## src/rtl/bopit_pkg.sv

```systemverilog
// Shared definitions for the bop-it board: clock/timebase constants and the
// cue driver state encoding.
package bopit_pkg;

  localparam int CLK_HZ   = 100_000_000;
  localparam int MS_TICKS = CLK_HZ / 1000;

  typedef enum logic [1:0] {
    IDLE = 2'd0,
    ON   = 2'd1,
    GAP  = 2'd2
  } cue_state_e;

endpackage

```

## src/rtl/ms_timebase.sv

```systemverilog
// Clearable TICK_CYCLES divider; tick_o is a one-cycle pulse on the last
// cycle of each period while enabled.
module ms_timebase import bopit_pkg::*; #(
  parameter int TICK_CYCLES = MS_TICKS
) (
  input  logic clk_i,
  input  logic rst_i,
  input  logic clr_i,
  input  logic en_i,
  output logic tick_o
);

  localparam int CNT_W = (TICK_CYCLES > 1) ? $clog2(TICK_CYCLES) : 1;
  localparam logic [CNT_W-1:0] CNT_LAST = CNT_W'(TICK_CYCLES - 1);
  localparam logic [CNT_W-1:0] CNT_ONE  = CNT_W'(1);

  logic [CNT_W-1:0] cnt_q, cnt_d;

  assign tick_o = en_i && (cnt_q == CNT_LAST);

  always_comb begin
    cnt_d = cnt_q;
    if (clr_i) begin
      cnt_d = '0;
    end else if (en_i) begin
      cnt_d = tick_o ? '0 : cnt_q + CNT_ONE;
    end
  end

  always_ff @(posedge clk_i or posedge rst_i) begin
    if (rst_i) cnt_q <= '0;
    else       cnt_q <= cnt_d;
  end

endmodule

```

## src/rtl/cue_driver.sv

```systemverilog
// Timed indicator driver: turns a cue request into an on-time drive on one
// output followed by a blanking gap. Optional blink mode: CUE_DRIVER_BLINK_EN.
//
// state | meaning
// IDLE  | ready for a cue; cue_done may pulse here
// ON    | driving out_drv[sel] for dur ms
// GAP   | outputs blank for GAP_MS ms
module cue_driver import bopit_pkg::*; #(
  parameter int TICK_CYCLES = MS_TICKS,
  parameter int N_OUT       = 4,
  parameter int SEL_W       = 2,
  parameter int DUR_W       = 10,
  parameter int GAP_MS      = 50,
  parameter int BLINK_MS    = 100
) (
  input  logic             clk,
  input  logic             rst,
  input  logic             cue_valid,
  output logic             cue_ready,
  input  logic [SEL_W-1:0] cue_sel,
  input  logic [DUR_W-1:0] cue_dur_ms,
  input  logic             cue_abort,
  output logic [N_OUT-1:0] out_drv,
  output logic             busy,
  output logic             cue_done
);

  localparam logic [DUR_W-1:0] MS_ONE   = DUR_W'(1);
  localparam logic [DUR_W-1:0] GAP_LAST = (GAP_MS > 0) ? DUR_W'(GAP_MS - 1) : '0;

  cue_state_e       state_q, state_d;
  logic [SEL_W-1:0] sel_q, sel_d;
  logic [DUR_W-1:0] dur_q, dur_d;
  logic [DUR_W-1:0] ms_q, ms_d;
  logic [N_OUT-1:0] out_q, out_d;
  logic             done_q, done_d;
  logic             accept, tick, tb_clr, drive_en;

  function automatic logic [N_OUT-1:0] sel_onehot(input logic [SEL_W-1:0] s);
    logic [N_OUT-1:0] v;
    v = '0;
    // Selects at or beyond N_OUT match nothing and leave the drive at zero.
    for (int i = 0; i < N_OUT; i++) begin
      if (s == SEL_W'(i)) v[i] = 1'b1;
    end
    return v;
  endfunction

  assign cue_ready = (state_q == IDLE) && !cue_abort;
  assign accept    = cue_valid && cue_ready;
  assign busy      = (state_q != IDLE);
  assign out_drv   = out_q;
  assign cue_done  = done_q;
  assign tb_clr    = accept || (state_d != state_q);

  ms_timebase #(.TICK_CYCLES(TICK_CYCLES)) u_ms_timebase (
    .clk_i  (clk),
    .rst_i  (rst),
    .clr_i  (tb_clr),
    .en_i   (busy),
    .tick_o (tick)
  );

  always_comb begin
    state_d = state_q;
    sel_d   = sel_q;
    dur_d   = dur_q;
    ms_d    = ms_q;
    done_d  = 1'b0;
    case (state_q)
      IDLE: begin
        if (accept) begin
          sel_d = cue_sel;
          dur_d = cue_dur_ms;
          ms_d  = '0;
          if (cue_dur_ms != '0)  state_d = ON;
          else if (GAP_MS != 0)  state_d = GAP;
          else                   done_d  = 1'b1;
        end
      end
      ON: begin
        if (cue_abort) begin
          state_d = IDLE;
          ms_d    = '0;
        end else if (tick) begin
          if (ms_q + MS_ONE == dur_q) begin
            ms_d = '0;
            if (GAP_MS != 0) begin
              state_d = GAP;
            end else begin
              state_d = IDLE;
              done_d  = 1'b1;
            end
          end else begin
            ms_d = ms_q + MS_ONE;
          end
        end
      end
      GAP: begin
        if (cue_abort) begin
          state_d = IDLE;
          ms_d    = '0;
        end else if (tick) begin
          if (ms_q == GAP_LAST) begin
            state_d = IDLE;
            ms_d    = '0;
            done_d  = 1'b1;
          end else begin
            ms_d = ms_q + MS_ONE;
          end
        end
      end
      default: begin
        state_d = IDLE;
        ms_d    = '0;
      end
    endcase
    out_d = (state_d == ON && drive_en) ? sel_onehot(sel_d) : '0;
  end

`ifdef CUE_DRIVER_BLINK_EN
  localparam logic [DUR_W-1:0] BLINK_LAST = DUR_W'(BLINK_MS - 1);

  logic [DUR_W-1:0] blink_q, blink_d;
  logic             phase_q, phase_d;

  // Phase is evaluated for the next cycle so the toggle lands right after a tick.
  always_comb begin
    blink_d = blink_q;
    phase_d = phase_q;
    if (accept) begin
      blink_d = '0;
      phase_d = 1'b1;
    end else if (state_q == ON && tick) begin
      if (blink_q == BLINK_LAST) begin
        blink_d = '0;
        phase_d = !phase_q;
      end else begin
        blink_d = blink_q + MS_ONE;
      end
    end
  end

  always_ff @(posedge clk or posedge rst) begin
    if (rst) begin
      blink_q <= '0;
      phase_q <= 1'b0;
    end else begin
      blink_q <= blink_d;
      phase_q <= phase_d;
    end
  end

  assign drive_en = phase_d;
`else
  assign drive_en = 1'b1;
`endif

  always_ff @(posedge clk or posedge rst) begin
    if (rst) begin
      state_q <= IDLE;
      sel_q   <= '0;
      dur_q   <= '0;
      ms_q    <= '0;
      out_q   <= '0;
      done_q  <= 1'b0;
    end else begin
      state_q <= state_d;
      sel_q   <= sel_d;
      dur_q   <= dur_d;
      ms_q    <= ms_d;
      out_q   <= out_d;
      done_q  <= done_d;
    end
  end

endmodule
```

## config.mk

```make
export PLATFORM = asap7
export DESIGN_NAME = cue_driver
export DESIGN_NICKNAME = d
export VERILOG_FILES = /design/src/rtl/bopit_pkg.sv /design/src/rtl/ms_timebase.sv /design/src/rtl/cue_driver.sv
export SDC_FILE = /design/constraint.sdc
export NUM_CORES = 1
export LEC_CHECK = 0
export ABC_CLOCK_PERIOD_IN_PS = 480
export BUFFER_PORTS_ARGS = -buffer_cell BUFx2_ASAP7_75t_R
export CELL_PAD_IN_SITES_DETAIL_PLACEMENT = 1
export CELL_PAD_IN_SITES_GLOBAL_PLACEMENT = 1
export CORE_ASPECT_RATIO = 0.5
export CORE_MARGIN = 0.75
export CORE_UTILIZATION = 40
export CORNER = BC
export DETAILED_ROUTE_END_ITERATION = 8
export GPL_TIMING_DRIVEN = 0
export PLACE_DENSITY = 0.73
export SLEW_MARGIN = 40
export SYNTH_ARGS = -nofsm -noshare
export SYNTH_HDL_FRONTEND = slang
export SYNTH_SLANG_ARGS = --single-unit
```

## constraint.sdc

```tcl
# times in ps, capacitances in fF
create_clock -name clk -period 480 [get_ports clk]
set_input_delay 48 -clock clk [delete_from_list [all_inputs] [get_ports clk]]
set_output_delay 48 -clock clk [all_outputs]
set_load 5 [all_outputs]
```

Word-level counts from Yosys, hierarchy flattened
Cells that the tools add are included.
{"block": "totals", "elab_cells": 65, "inputBits": 16, "reg_bits": 46}
{"block": "op_classes", "mux": 31, "add_sub_neg": 2, "eq_ne": 13, "reduce_logical": 12}
{"cell": "$mux W10", "count": 7}
{"cell": "$mux W17", "count": 3}
{"cell": "$pmux W10 S3", "count": 1}
{"cell": "$mux W2", "count": 10}
{"cell": "$add A17 B1 Y17 const B", "count": 1}
{"cell": "$eq A17 B17 Y1 const B", "count": 1}
{"cell": "$add A10 B1 Y10 const B", "count": 1}
{"cell": "$eq A10 B10 Y1", "count": 1}
{"cell": "$eq A10 B6 Y1 const B", "count": 1}
{"cell": "$reduce_bool A10 Y1", "count": 1}
{"cell": "$mux W1", "count": 8}
{"cell": "$eq A2 B1 Y1 const B", "count": 3}
{"cell": "$eq A2 B2 Y1 const B", "count": 3}
{"cell": "$ne A3 B2 Y1 const B", "count": 2}
{"cell": "$pmux W2 S3", "count": 1}
{"cell": "$logic_not A2 Y1", "count": 2}
{"cell": "$mux W4", "count": 1}
{"cell": "$reduce_bool A2 Y1", "count": 2}
{"cell": "$logic_and A1 B1 Y1", "count": 3}
{"cell": "$reduce_and A3 Y1", "count": 1}
{"cell": "$ne A2 B2 Y1", "count": 1}
{"cell": "$ne A2 B2 Y1 const B", "count": 1}
{"cell": "$reduce_and A2 Y1", "count": 1}
{"cell": "$logic_not A1 Y1", "count": 1}
{"cell": "$logic_or A1 B1 Y1", "count": 1}

Logic depth before layout (Yosys ltp)
Gate-level depths: netlist of run 1.
{"block": "logic_depth", "word_depth": 9, "depth_mapped": 9}

Modules after synthesis
From an unflattened synthesis of run 1, not the netlist that was laid out.
{"block": "hier_totals", "cells_unflattened": 295, "area_unflattened_um2": 41.611}
{"module": "cue_driver", "cells_per_inst": 182, "seq_area_each_um2": 10.993, "n_inst": 1, "area_each_um2": 25.748}
{"module": "ms_timebase", "cells_per_inst": 113, "seq_area_each_um2": 6.444, "n_inst": 1, "area_each_um2": 15.863}

Least setup slack after synthesis of run 1
OpenSTA, ideal clock, no wires.
{"block": "synth_timing", "kind": "flip-flop to flip-flop", "start": "register ms_q[1]", "end": "register ms_q[4]", "slack_ps": 185.5, "setup_ps": 5.3, "required_ps": 474.7, "path_stages_with_launch": 9, "t_arrival_ps": 289.3, "path_cell_list": "DFFASRHQNx1 OR5x1 BUFx6f OR5x1 XNOR2x1 OR5x1 OR4x2 OA211x2 AO22x2"}
{"block": "synth_between", "elab_chain_len": 6}
{"element": "start: declaration", "line_no": "cue_driver.sv:34", "rtl": "logic [DUR_W-1:0] ms_q, ms_d;"}
{"element": "start signal: assignment", "line_no": "cue_driver.sv:171", "rtl": "ms_q <= ms_d;"}
{"element": "$add A10 B1 Y10", "line_no": "cue_driver.sv:86, cue_driver.sv:95, cue_driver.sv:109"}
{"element": "$eq A10 B10 Y1", "line_no": "cue_driver.sv:86", "rtl": "if (ms_q + MS_ONE == dur_q) begin"}
{"element": "$mux W10", "line_no": "cue_driver.sv:86"}
{"element": "$mux W10", "line_no": "cue_driver.sv:85", "rtl": "end else if (tick) begin"}
{"element": "$mux W10", "line_no": "cue_driver.sv:82", "rtl": "if (cue_abort) begin"}
{"element": "$pmux W10 S3 *", "line_no": "cue_driver.sv:70", "rtl": "case (state_q)"}
Every way passes the cells marked *; elsewhere a longest branch is shown, timed or not. The select of a mux whose other input is x is not followed.
A chain may end at the register's enable or synchronous reset.

Final worst setup path of run 1
{"block": "layout_timing", "start": "register ms_q[3]", "end": "register ms_q[4]"}
Same word-level chain as after synthesis.

==> metrics.cfg, run 1 <==
[power]
power_density_mw_per_mm2 = 7060
p_leak_uw = 0.0224
pwr-share-seq_pct = 39.8
internal_power_uw = 211
clkPwrFrac_pct = 32.1
switchingPower_uw = 109
p_total_uw = 320
comb_power_share_pct = 28.0
ir_drop_mv = 2.55
sw_frac_of_total_pct = 34.0

[floorplanning]
start_util_pct = 41.6
dieHeight_um = 8.51
ios = 23
fp.dieW_um = 15.5
design.core.area_um2 = 94.4
dieArea_um2 = 132
row_count = 25

[grt]
grt_max_degree = 47
grt_pass1_vias = 2786
grtUsageTotal_pct = 7.77
grt-ovfl-total = 0
grt_pass1_wl_mm = 1.30

[timing]
slew_headroom_pct = 53.2
skew_ps = 3.21
setup_viol = 0
finalMaxSlewViolations = 0
max_freq_mhz = 3140
worst_slew_pin_slew_ps = 150
period_share_pct = 66.3
setup_tns_ps = 0
rsz0062_at_grt = false
hold_viol_final = 0
period_minus_slack_ps = 318

[routing]
drc = 0
drt_iter0_drc = 65
wl_per_cell_um = 1.94
vias = 2803
drt.antenna.violating_nets = 0
drt-pass1-iter-count = 3
vias_per_cell = 6.96
wl_um = 781

[setup_path]
crit_fanout = 10
crit_type = reg2reg
timing.rr.start = ms_q[3]
cp-start-kind = register
slowest_stage = DFFASRHQNx1
crit_required_ps = 523
path_cells = OR5x1 > BUFx6f > OR5x1 > XNOR2x1 > OR5x1 > OR4x2 > OA211x2 > AO22x2
endpoint_kind = register
critPathTopFamily = simple AND/OR/NAND/NOR gates
startpoint = ms_q[3]
crit_buf_inv = 1
crit_top_cell = OR5x1
crit_path_max_incr_delay_ps = 61
cp.arrival_ps = 361

[cts]
cts_tree = built
clock_latency_ps = 44
cts_setup_buffers = 0
numCtsBuffers = 5
postCtsHoldBufs = 0
clockBufferDepth = 2
cts_sinks = 46
htree_levels = 2
ctsResizeCount = 0
path_clk_slew_ps = 21
root_buffer = BUFx4

[placed_design]
placed_area_um2 = 44.3
io_buffers = 22
gp_congestion = 0.568
dp_hpwl_um = 582

[min_path]
hold_class = in2reg
min_from = cue_dur_ms[4]

[logic_synthesis]
async_flop_share_pct = 100
netlist_instances = 278
ys.flop_type = DFFASRHQNx1
synth_seq_cells = 46
avgSynthCellArea_um2 = 0.141
synth_area_um2 = 39.3
yosys-top-cells-count = DFFASRHQNx1, INVx1, NAND2x1, AND3x1, AO21x1
synth_seq_area_share_pct = 44.4
synth_area_leader_cell = DFFASRHQNx1
yosysUniqueCellTypes = 33
synth_most_common_cell = DFFASRHQNx1
ys_warn_count = 1
synthDominantCellAreaShare_pct = 44.4
yosys-top-cells-area = DFFASRHQNx1, NAND2x1, AND3x1, INVx1, XNOR2x2

[final_layout]
utilization_pct = 48.1
layout.nets = 368
insertedDiodeCount = 0
drive_gt1_share_pct = 27.8
area_growth_syn_to_layout_pct = 15.5
stdcell_area_um2 = 45.4

[run_status]
outcome = finished, final reports clean

[flow_run]
drv_cap = 0

## stage by stage
step / setup WS (ps) / hold slack (ps) / instances
after floorplan: 185 / 41.9 / 323
after global routing: 153 / 15.3 / 403
after CTS: 163 / 16.3 / 403
after global placement: 167 / 44.0 / 395
after detailed placement: 165 / 44.3 / 395
final: 162 / 17.3 / 403
## path summary, 6_finish.rpt
| path | to | slack, ps | cells past startpoint |
|---|---|---|---|
| min reg2reg | u_ms_timebase.cnt_q[3] | 44 | 1 |
| max | ms_q[4] | 162 | 8 |
| max in group asynchronous | u_ms_timebase.cnt_q[14] | 413 | 2 |
| min in group asynchronous | dur_q[5] | 37 | 2 |
| max reg2reg | ms_q[4] | 162 | 8 |
| min | dur_q[4] | 17 | 2 |
## layout by cell type, fill, tap and decap left out, types with 4 or more instances in the layout
cell,count
OR4x2,4
AOI21x1,4
XNOR2x2,9
TIEHIx1,46
NOR2x1,12
OR4x1,8
NAND2x1,27
OR5x1,5
OR2x2,6
OA21x2,13
AND3x1,21
XOR2x2,6
BUFx2,33
BUFx4,5
DFFASRHQNx1,46
OAI21x1,8
AND4x1,8
AND2x2,6
AO21x1,15
INVx1,32
OR3x1,12
## power by group through the flow
| stage | clock network (uW) | logic, uW | registers, uW |
|---|---|---|---|
| final | 103 | 89.8 | 128 |
| after global routing | 110 | 94.6 | 129 |
| after CTS | 105 | 90.0 | 128 |
| after detailed placement | 0 | 89.7 | 131 |
| after global placement | 0 | 88.0 | 131 |
| after floorplan | 0 | 77.0 | 129 |
## routing by layer
| metal | wire, um | track usage [%] |
|---|---|---|
| M7 | 0 | 0 |
| M6 | 0 | 0 |
| M5 | 25 | 1.63 |
| M4 | 41 | 2.11 |
| M3 | 384 | 16.2 |
| M2 | 329 | 17.6 |
## sequential cells by signal, indices dropped and copies added (netlist names)
| name | cells |
|---|---|
| u_ms_timebase.cnt_q | 17 |
| ms_q | 10 |
| dur_q | 10 |
| state_q | 2 |
| sel_q | 2 |
| out_drv | 4 |
| cue_done | 1 |
## kinds of logic after synthesis
kind of cell,synth area share [%]
other cells,0.111
buf+inv,6.46
flops,44.4
compound gates,14.6
simple gates,27.9
xor+xnor,6.57
## cell type report
class	instances	area (um2)
buffer	13	1.09
tap	50	1.46
inverter	33	1.46
sequential	46	17.4
clock inverter	1	0.0729
timing repair buffer	22	1.60
fill	635	49.0
multi-input combinational	185	19.3
tie	46	2.01
clock buffer	7	0.977
No activity file was read; power rests on OpenSTA's default activity.
==> run 2: changes to the inputs <==
--- a/config.mk
+++ b/config.mk
@@ -5,7 +5,7 @@
 export SDC_FILE = /design/constraint.sdc
 export NUM_CORES = 1
 export LEC_CHECK = 0
-export ABC_CLOCK_PERIOD_IN_PS = 480
+export ABC_CLOCK_PERIOD_IN_PS = 285
 export BUFFER_PORTS_ARGS = -buffer_cell BUFx2_ASAP7_75t_R
 export CELL_PAD_IN_SITES_DETAIL_PLACEMENT = 1
 export CELL_PAD_IN_SITES_GLOBAL_PLACEMENT = 1
@@ -15,7 +15,7 @@
 export CORNER = BC
 export DETAILED_ROUTE_END_ITERATION = 8
 export GPL_TIMING_DRIVEN = 0
-export PLACE_DENSITY = 0.73
+export PLACE_DENSITY = 0.76
 export SLEW_MARGIN = 40
 export SYNTH_ARGS = -nofsm -noshare
 export SYNTH_HDL_FRONTEND = slang
==> constraint.sdc (replaced) <==
# times in ps, capacitances in fF
create_clock -name clk -period 285 [get_ports clk]
set_input_delay 28.5 -clock clk [delete_from_list [all_inputs] [get_ports clk]]
set_output_delay 28.5 -clock clk [all_outputs]
set_load 5 [all_outputs]
==> run 2 against run 1 <==
Against the previous run: count of clock-buffer cells in the layout is 1 higher; via count is 3.6% higher; critical path depth is 2 higher; worst hold slack worse by 7.1 ps; cell area is 3.7% higher; routed wire length is 2.9% higher; global-route usage is 0.26 points higher; final cell count is 5.2% higher; die area stayed put; power is 68% higher; register-to-register slack worse by 160 ps; maximum frequency is 14% higher.
==> metrics.cfg, run 2 (same netlist as run 1, synthesis figures left out) <==
[placed_design]
pre_cts_ws_ps = -17.6  ; was 165 ps
gp_congestion = 0.564  ; was 0.568
dp_hpwl_um = 571  ; was 582 um
io_buffers = 22  ; unchanged
placed_cells = 395  ; unchanged

[min_path]
hold_end = dur_q[6]  ; was dur_q[4]
min_from = cue_dur_ms[6]  ; was cue_dur_ms[4]
hold_class = in2reg  ; unchanged
min_path_cells = 3  ; was 2

[routing]
wl_m3_um = 424  ; was 384 um
drc = 0  ; unchanged
dr_wl_m4_um = 44  ; was 41 um
wl_m2_um = 309  ; was 329 um
wl_um = 804  ; was 781 um
vias = 2903  ; was 2803
drt_iter0_drc = 75  ; was 65
vias_per_cell = 6.85  ; was 6.96
drt.antenna.violating_nets = 0  ; unchanged
drt-pass1-iter-count = 4  ; was 3
wl_per_cell_um = 1.90  ; was 1.94 um

[grt]
grtUsageTotal_pct = 8.04  ; was 7.77%
grt_pass1_wl_mm = 1.32  ; was 1.30 mm
grt_pass1_vias = 2930  ; was 2786
grt-ovfl-total = 0  ; unchanged
grt_max_degree = 47  ; unchanged

[timing]
period_share_pct = 97.8  ; was 66.3%
setup_viol = 0  ; unchanged
finalMaxSlewViolations = 0  ; unchanged
skew_ps = 4.11  ; was 3.21 ps
max_freq_mhz = 3590  ; was 3140 MHz
period_minus_slack_ps = 279  ; was 318 ps
slew_headroom_pct = 51.8  ; was 53.2%
hold_viol_final = 0  ; unchanged
worst_slack_ps = 6.36  ; was 162 ps
holdWs_ps = 10.1  ; was 17.3 ps
rsz0062_at_grt = false  ; unchanged
worst_slew_pin_slew_ps = 154  ; was 150 ps

[cts]
cts_tree = built  ; unchanged
clock_latency_ps = 45  ; was 44 ps
root_buffer = BUFx4  ; unchanged
clockBufferDepth = 2  ; unchanged
cts_sinks = 46  ; unchanged
htree_levels = 2  ; unchanged
path_clk_slew_ps = 20  ; was 21 ps
numCtsBuffers = 5  ; unchanged

[final_layout]
area_growth_syn_to_layout_pct = 19.8  ; was 15.5%
insertedDiodeCount = 0  ; unchanged
fillers = 657  ; was 635
mostFrequentLayoutCells = DFFASRHQNx1, TIEHIx1, BUFx2, INVx1, NAND2x1  ; unchanged
layout.nets = 389  ; was 368
seqCellArea_um2 = 17.4  ; unchanged
utilization_pct = 49.9  ; was 48.1%
reg_top3 = u_ms_timebase.cnt_q: 17 flops, dur_q: 10 flops, ms_q: 10 flops  ; unchanged
top_register = u_ms_timebase.cnt_q  ; unchanged
drive_gt1_share_pct = 31.8  ; was 27.8%
largest_reg_flops = 17  ; unchanged
layout.cells.non_filler = 424  ; was 403
multi_input_area_um2 = 19.3  ; unchanged

[setup_path]
r2r_setup_slack_ps = 6  ; was 162 ps
cp.arrival_ps = 320  ; was 361 ps
crit_fanout = 10  ; unchanged
rr_worst_depth = 10  ; was 8
endpoint_kind = register  ; unchanged
cp-start-kind = register  ; unchanged
timing.rr.start = ms_q[3]  ; unchanged
crit_required_ps = 326  ; was 523 ps
rr_endpoint = ms_q[3]  ; was ms_q[4]
crit_type = reg2reg  ; unchanged

[floorplanning]
fp.dieW_um = 15.5  ; unchanged
ios = 23  ; unchanged
dieHeight_um = 8.51  ; unchanged
row_count = 25  ; unchanged
start_util_pct = 41.6  ; unchanged
dieArea_um2 = 132  ; unchanged
design.core.area_um2 = 94.4  ; unchanged

[power]
power_density_mw_per_mm2 = 11500  ; was 7060 mW/mm2
p_leak_uw = 0.0246  ; was 0.0224 uW
p_total_uw = 540  ; was 320 uW
ir_drop_mv = 3.06  ; was 2.55 mV

[run_status]
outcome = finished, final reports clean  ; unchanged

[flow_run]
drv_cap = 0  ; unchanged

## run 2: cell count changes in the layout (fill, tap and decap cells not counted)
cell | before | now
BUFx12 | 2 | 1
BUFx8 | 0 | 1
BUFx3 | 0 | 10
BUFx2 | 33 | 44
BUFx6f | 2 | 3
INVx3 | 1 | 0
## run 2: timing repair
action	4_1_cts	5_1_grt
gates resized for setup	0	0
setup endpoints to repair	14	10
hold buffers	10	0
pin swaps	4	3
endpoints found under the hold margin	10	0
setup buffers	11	0
gates cloned	0	0
## run 2: layout make-up
cell class	count	area share [%]
Multi-Input combinational cell	185	40.9
Sequential cell	46	37.1
Timing Repair Buffer	43	7.13
Tie cell	46	4.28
Inverter	33	3.10
Tap cell	50	3.10
Buffer	13	2.32
Clock buffer	8	2.11
## run 2: worst max-delay path, cell delays in order (launching register included)
cell and delay [ps]:
DFFASRHQNx1 48, OR5x1 38, BUFx6f 15, BUFx6f 13
OR3x1 21, AO21x1 15, OR5x1 39, OR3x1 22
OA211x2 26, BUFx6f 16, AO32x1 22
## run 2: power by group
group          switching [uW]  internal, uW  total [uW]
registers                19.0           191         210
clock network            77.9          86.0         164
logic                    85.6          80.1         166
## run 2: worst max path at each step
stage	startpoint	to	slack (ps)	cells past startpoint
after global routing	ms_q[3]	ms_q[3]	0.3	10
after CTS	ms_q[4]	ms_q[2]	3	9
final	ms_q[3]	ms_q[3]	6	10
after detailed placement	ms_q[3]	ms_q[8]	-18	8
after global placement	ms_q[3]	ms_q[4]	-17	8
after floorplan	ms_q[3]	ms_q[4]	2	8
## run 2: metal layers
metal  track usage [%]  part of all wire (%)
M2                16.6                    38
M3                18.0                    53
M4                1.90                   5.5
M5                2.34                   3.1
M6                   0                     0
M7                   0                     0
## run 2: through the flow
| stage | setup TNS (ps) | instance area [um2] |
|---|---|---|
| floorplan | 0 | 41.2 |
| global placement | -107 | 44.3 |
| detailed placement | -120 | 44.3 |
| CTS | 0 | 47.1 |
| global route | 0 | 47.1 |
| finish | 0 | 47.1 |
==> run 3: changes to the inputs <==
--- a/config.mk
+++ b/config.mk
@@ -5,7 +5,7 @@
 export SDC_FILE = /design/constraint.sdc
 export NUM_CORES = 1
 export LEC_CHECK = 0
-export ABC_CLOCK_PERIOD_IN_PS = 285
+export ABC_CLOCK_PERIOD_IN_PS = 230
 export BUFFER_PORTS_ARGS = -buffer_cell BUFx2_ASAP7_75t_R
 export CELL_PAD_IN_SITES_DETAIL_PLACEMENT = 1
 export CELL_PAD_IN_SITES_GLOBAL_PLACEMENT = 1
@@ -13,6 +13,7 @@
 export CORE_MARGIN = 0.75
 export CORE_UTILIZATION = 40
 export CORNER = BC
+export CTS_BUF_LIST = BUFx2_ASAP7_75t_R
 export DETAILED_ROUTE_END_ITERATION = 8
 export GPL_TIMING_DRIVEN = 0
 export PLACE_DENSITY = 0.76
==> constraint.sdc (replaced) <==
# times in ps, capacitances in fF
create_clock -name clk -period 230 [get_ports clk]
set_input_delay 23 -clock clk [delete_from_list [all_inputs] [get_ports clk]]
set_output_delay 23 -clock clk [all_outputs]
set_load 5 [all_outputs]
==> run 3 against run 2 <==
Against the previous run: the run now ends with setup timing unresolved; global-route usage barely moved; clock power fell by 15%; clock skew rose by 0.14 ps; sequential cell count did not move; critical path depth fell by 2; non-clock buffer count rose by 21; power rose by 17%; via count rose by 3.0%; routed wire length rose by 4.5%; combinational power rose by 41%; sequential share of layout area fell by 1.4 points; critical endpoint is now ms_q[8].
==> metrics.cfg, run 3 (same netlist as run 1, synthesis figures left out) <==
[run_status]
outcome = finished with violations  ; was finished, final reports clean
violations = setup timing

[setup_path]
crit_top_cell = OR5x1  ; was BUFx6f
crit_type = reg2reg  ; unchanged
crit_cells = 8  ; was 10
slowest_stage = DFFASRHQNx1  ; unchanged
endpoint_kind = register  ; unchanged
path_cells = OR5x1 > BUFx6f > BUFx4f > XNOR2x2 > OR5x1 > OR4x2 > OA211x2 > AO22x2  ; was OR5x1 > BUFx6f > BUFx6f > OR3x1 > AO21x1 > OR5x1 > OR3x1 > OA211x2 > BUFx6f > AO32x1
critPathTopFamily = simple AND/OR/NAND/NOR gates  ; unchanged
crit_fanout = 6  ; was 10
rr_worst_depth = 8  ; was 10
crit_required_ps = 270  ; was 326 ps
crit_path_max_incr_delay_ps = 51  ; was 48 ps
cp-start-kind = register  ; unchanged
cp.arrival_ps = 315  ; was 320 ps
crit_buf_inv = 2  ; was 3

[grt]
grt_pass1_vias = 2907  ; was 2930
grt-ovfl-total = 0  ; unchanged
grt_pass1_wl_mm = 1.34  ; was 1.32 mm
grtUsageTotal_pct = 8.00  ; was 8.04%
grt_max_degree = 47  ; unchanged

[cts]
htree_levels = 2  ; unchanged
root_buffer = BUFx2  ; was BUFx4
numCtsBuffers = 5  ; unchanged
cts_sinks = 46  ; unchanged
clockBufferDepth = 2  ; unchanged
clock_latency_ps = 42  ; was 45 ps
cts_tree = built  ; unchanged
path_clk_slew_ps = 31  ; was 20 ps

[min_path]
hold_class = in2reg  ; unchanged
min_path_cells = 3  ; unchanged

[routing]
drc = 0  ; unchanged
wl_um = 840  ; was 804 um
vias = 2991  ; was 2903
drt.antenna.violating_nets = 0  ; unchanged
wl_per_cell_um = 1.88  ; was 1.90 um
dr_wl_m4_um = 46  ; was 44 um
top_layer = M5  ; unchanged
drt-pass1-iter-count = 3  ; was 4
wl_m3_um = 443  ; was 424 um
wl_m2_um = 320  ; was 309 um
drt_iter0_drc = 23  ; was 75
vias_per_cell = 6.71  ; was 6.85

[floorplanning]
dieArea_um2 = 132  ; unchanged
design.core.area_um2 = 94.4  ; unchanged
row_count = 25  ; unchanged
dieHeight_um = 8.51  ; unchanged
ios = 23  ; unchanged
fp.dieW_um = 15.5  ; unchanged
start_util_pct = 41.6  ; unchanged

[power]
p_leak_uw = 0.0272  ; was 0.0246 uW
ir_drop_mv = 3.43  ; was 3.06 mV
power_density_mw_per_mm2 = 12900  ; was 11500 mW/mm2

[placed_design]
placed_cells = 395  ; unchanged
io_buffers = 22  ; unchanged
pre_cts_ws_ps = -71.6  ; was -17.6 ps
gp_congestion = 0.548  ; was 0.564
placed_area_um2 = 44.4  ; was 44.3 um2
dp_hpwl_um = 586  ; was 571 um

[flow_run]
drv_cap = 0  ; unchanged

[timing]
worst_slack_ps = -45.1  ; was 6.36 ps
period_minus_slack_ps = 275  ; was 279 ps
max_freq_mhz = 3640  ; was 3590 MHz
setup_viol = 16  ; was 0
worst_slew_pin_slew_ps = 150  ; was 154 ps
slew_headroom_pct = 53.1  ; was 51.8%
period_share_pct = 120  ; was 97.8%
hold_viol_final = 0  ; unchanged
finalMaxSlewViolations = 0  ; unchanged
skew_ps = 4.26  ; was 4.11 ps
holdWs_ps = 5.44  ; was 10.1 ps
rsz0062_at_grt = true  ; was false

[final_layout]
mostFrequentLayoutCells = DFFASRHQNx1, TIEHIx1, BUFx2, BUFx3, INVx1  ; was DFFASRHQNx1, TIEHIx1, BUFx2, INVx1, NAND2x1
top_register = u_ms_timebase.cnt_q  ; unchanged
stdcell_area_um2 = 48.9  ; was 47.1 um2
reg_top3 = u_ms_timebase.cnt_q: 17 flops, dur_q: 10 flops, ms_q: 10 flops  ; unchanged
area_growth_syn_to_layout_pct = 24.4  ; was 19.8%
layout.nets = 411  ; was 389
layout.cells.non_filler = 446  ; was 424
insertedDiodeCount = 0  ; unchanged
largest_reg_flops = 17  ; unchanged
drive_gt1_share_pct = 36.9  ; was 31.8%

## run 3: routing by layer
metal	GRT usage (%)	vias to the layer above
M7	0	-
M6	0	0
M4	1.78	32
M2	16.3	1694
M1	-	1145
M3	18.3	120
M5	2.10	0
## run 3: final timing paths
| path | start | end | slack (ps) |
|---|---|---|---|
| setup / recovery | ms_q[0] | ms_q[8] | -45 |
| hold / removal | cue_dur_ms[1] | dur_q[1] | 5 |
| setup reg to reg | ms_q[0] | ms_q[8] | -45 |
| hold reg to reg | u_ms_timebase.cnt_q[3] | u_ms_timebase.cnt_q[3] | 45 |
| max in group asynchronous | rst | u_ms_timebase.cnt_q[4] | 187 |
| min in group asynchronous | rst | u_ms_timebase.cnt_q[16] | 12 |
## run 3: area by class of cell
class                           count  area [um2]
Buffer                              9       0.816
Clock buffer                        6       0.437
Clock inverter                      2       0.117
Fill cell                         654        45.5
Inverter                           33        1.46
Multi-Input combinational cell    186        19.5
Sequential cell                    46        17.4
Tap cell                           50        1.46
Tie cell                           46        2.01
Timing Repair Buffer               68        5.63
## run 3: power breakdown
| group | internal (uW) | switching (uW) | leakage [uW] |
|---|---|---|---|
| Combinational | 121 | 113 | 0.0219 |
| Sequential | 237 | 22.4 | 0.00491 |
| Clock | 38.2 | 101 | 0.000326 |
## run 3: worst register-to-register path: stages, from the launching register on
cell and delay [ps]:
DFFASRHQNx1 51, OR5x1 41, BUFx6f 18, BUFx4f 16, XNOR2x2 19, OR5x1 39, OR4x2 39, OA211x2 33
AO22x2 19
## run 3: stage by stage
| step | setup TNS [ps] | util [%] | total power, uW |
|---|---|---|---|
| after global placement | -1002 | 47.0 | 458 |
| after CTS | -850 | 49.8 | 607 |
| after detailed placement | -1066 | 47.1 | 462 |
| after global routing | -611 | 51.8 | 653 |
| final | -533 | 51.8 | 632 |
| after floorplan | -646 | - | 431 |
## run 3: repair_timing
action                                  CTS  global route
endpoints found under the hold margin    10             0
hold buffers                             10             0
gates cloned                              1             0
resized for setup                         7             4
pin swaps                                16            19
setup buffers                            15            21
endpoints found under the setup margin   28            28
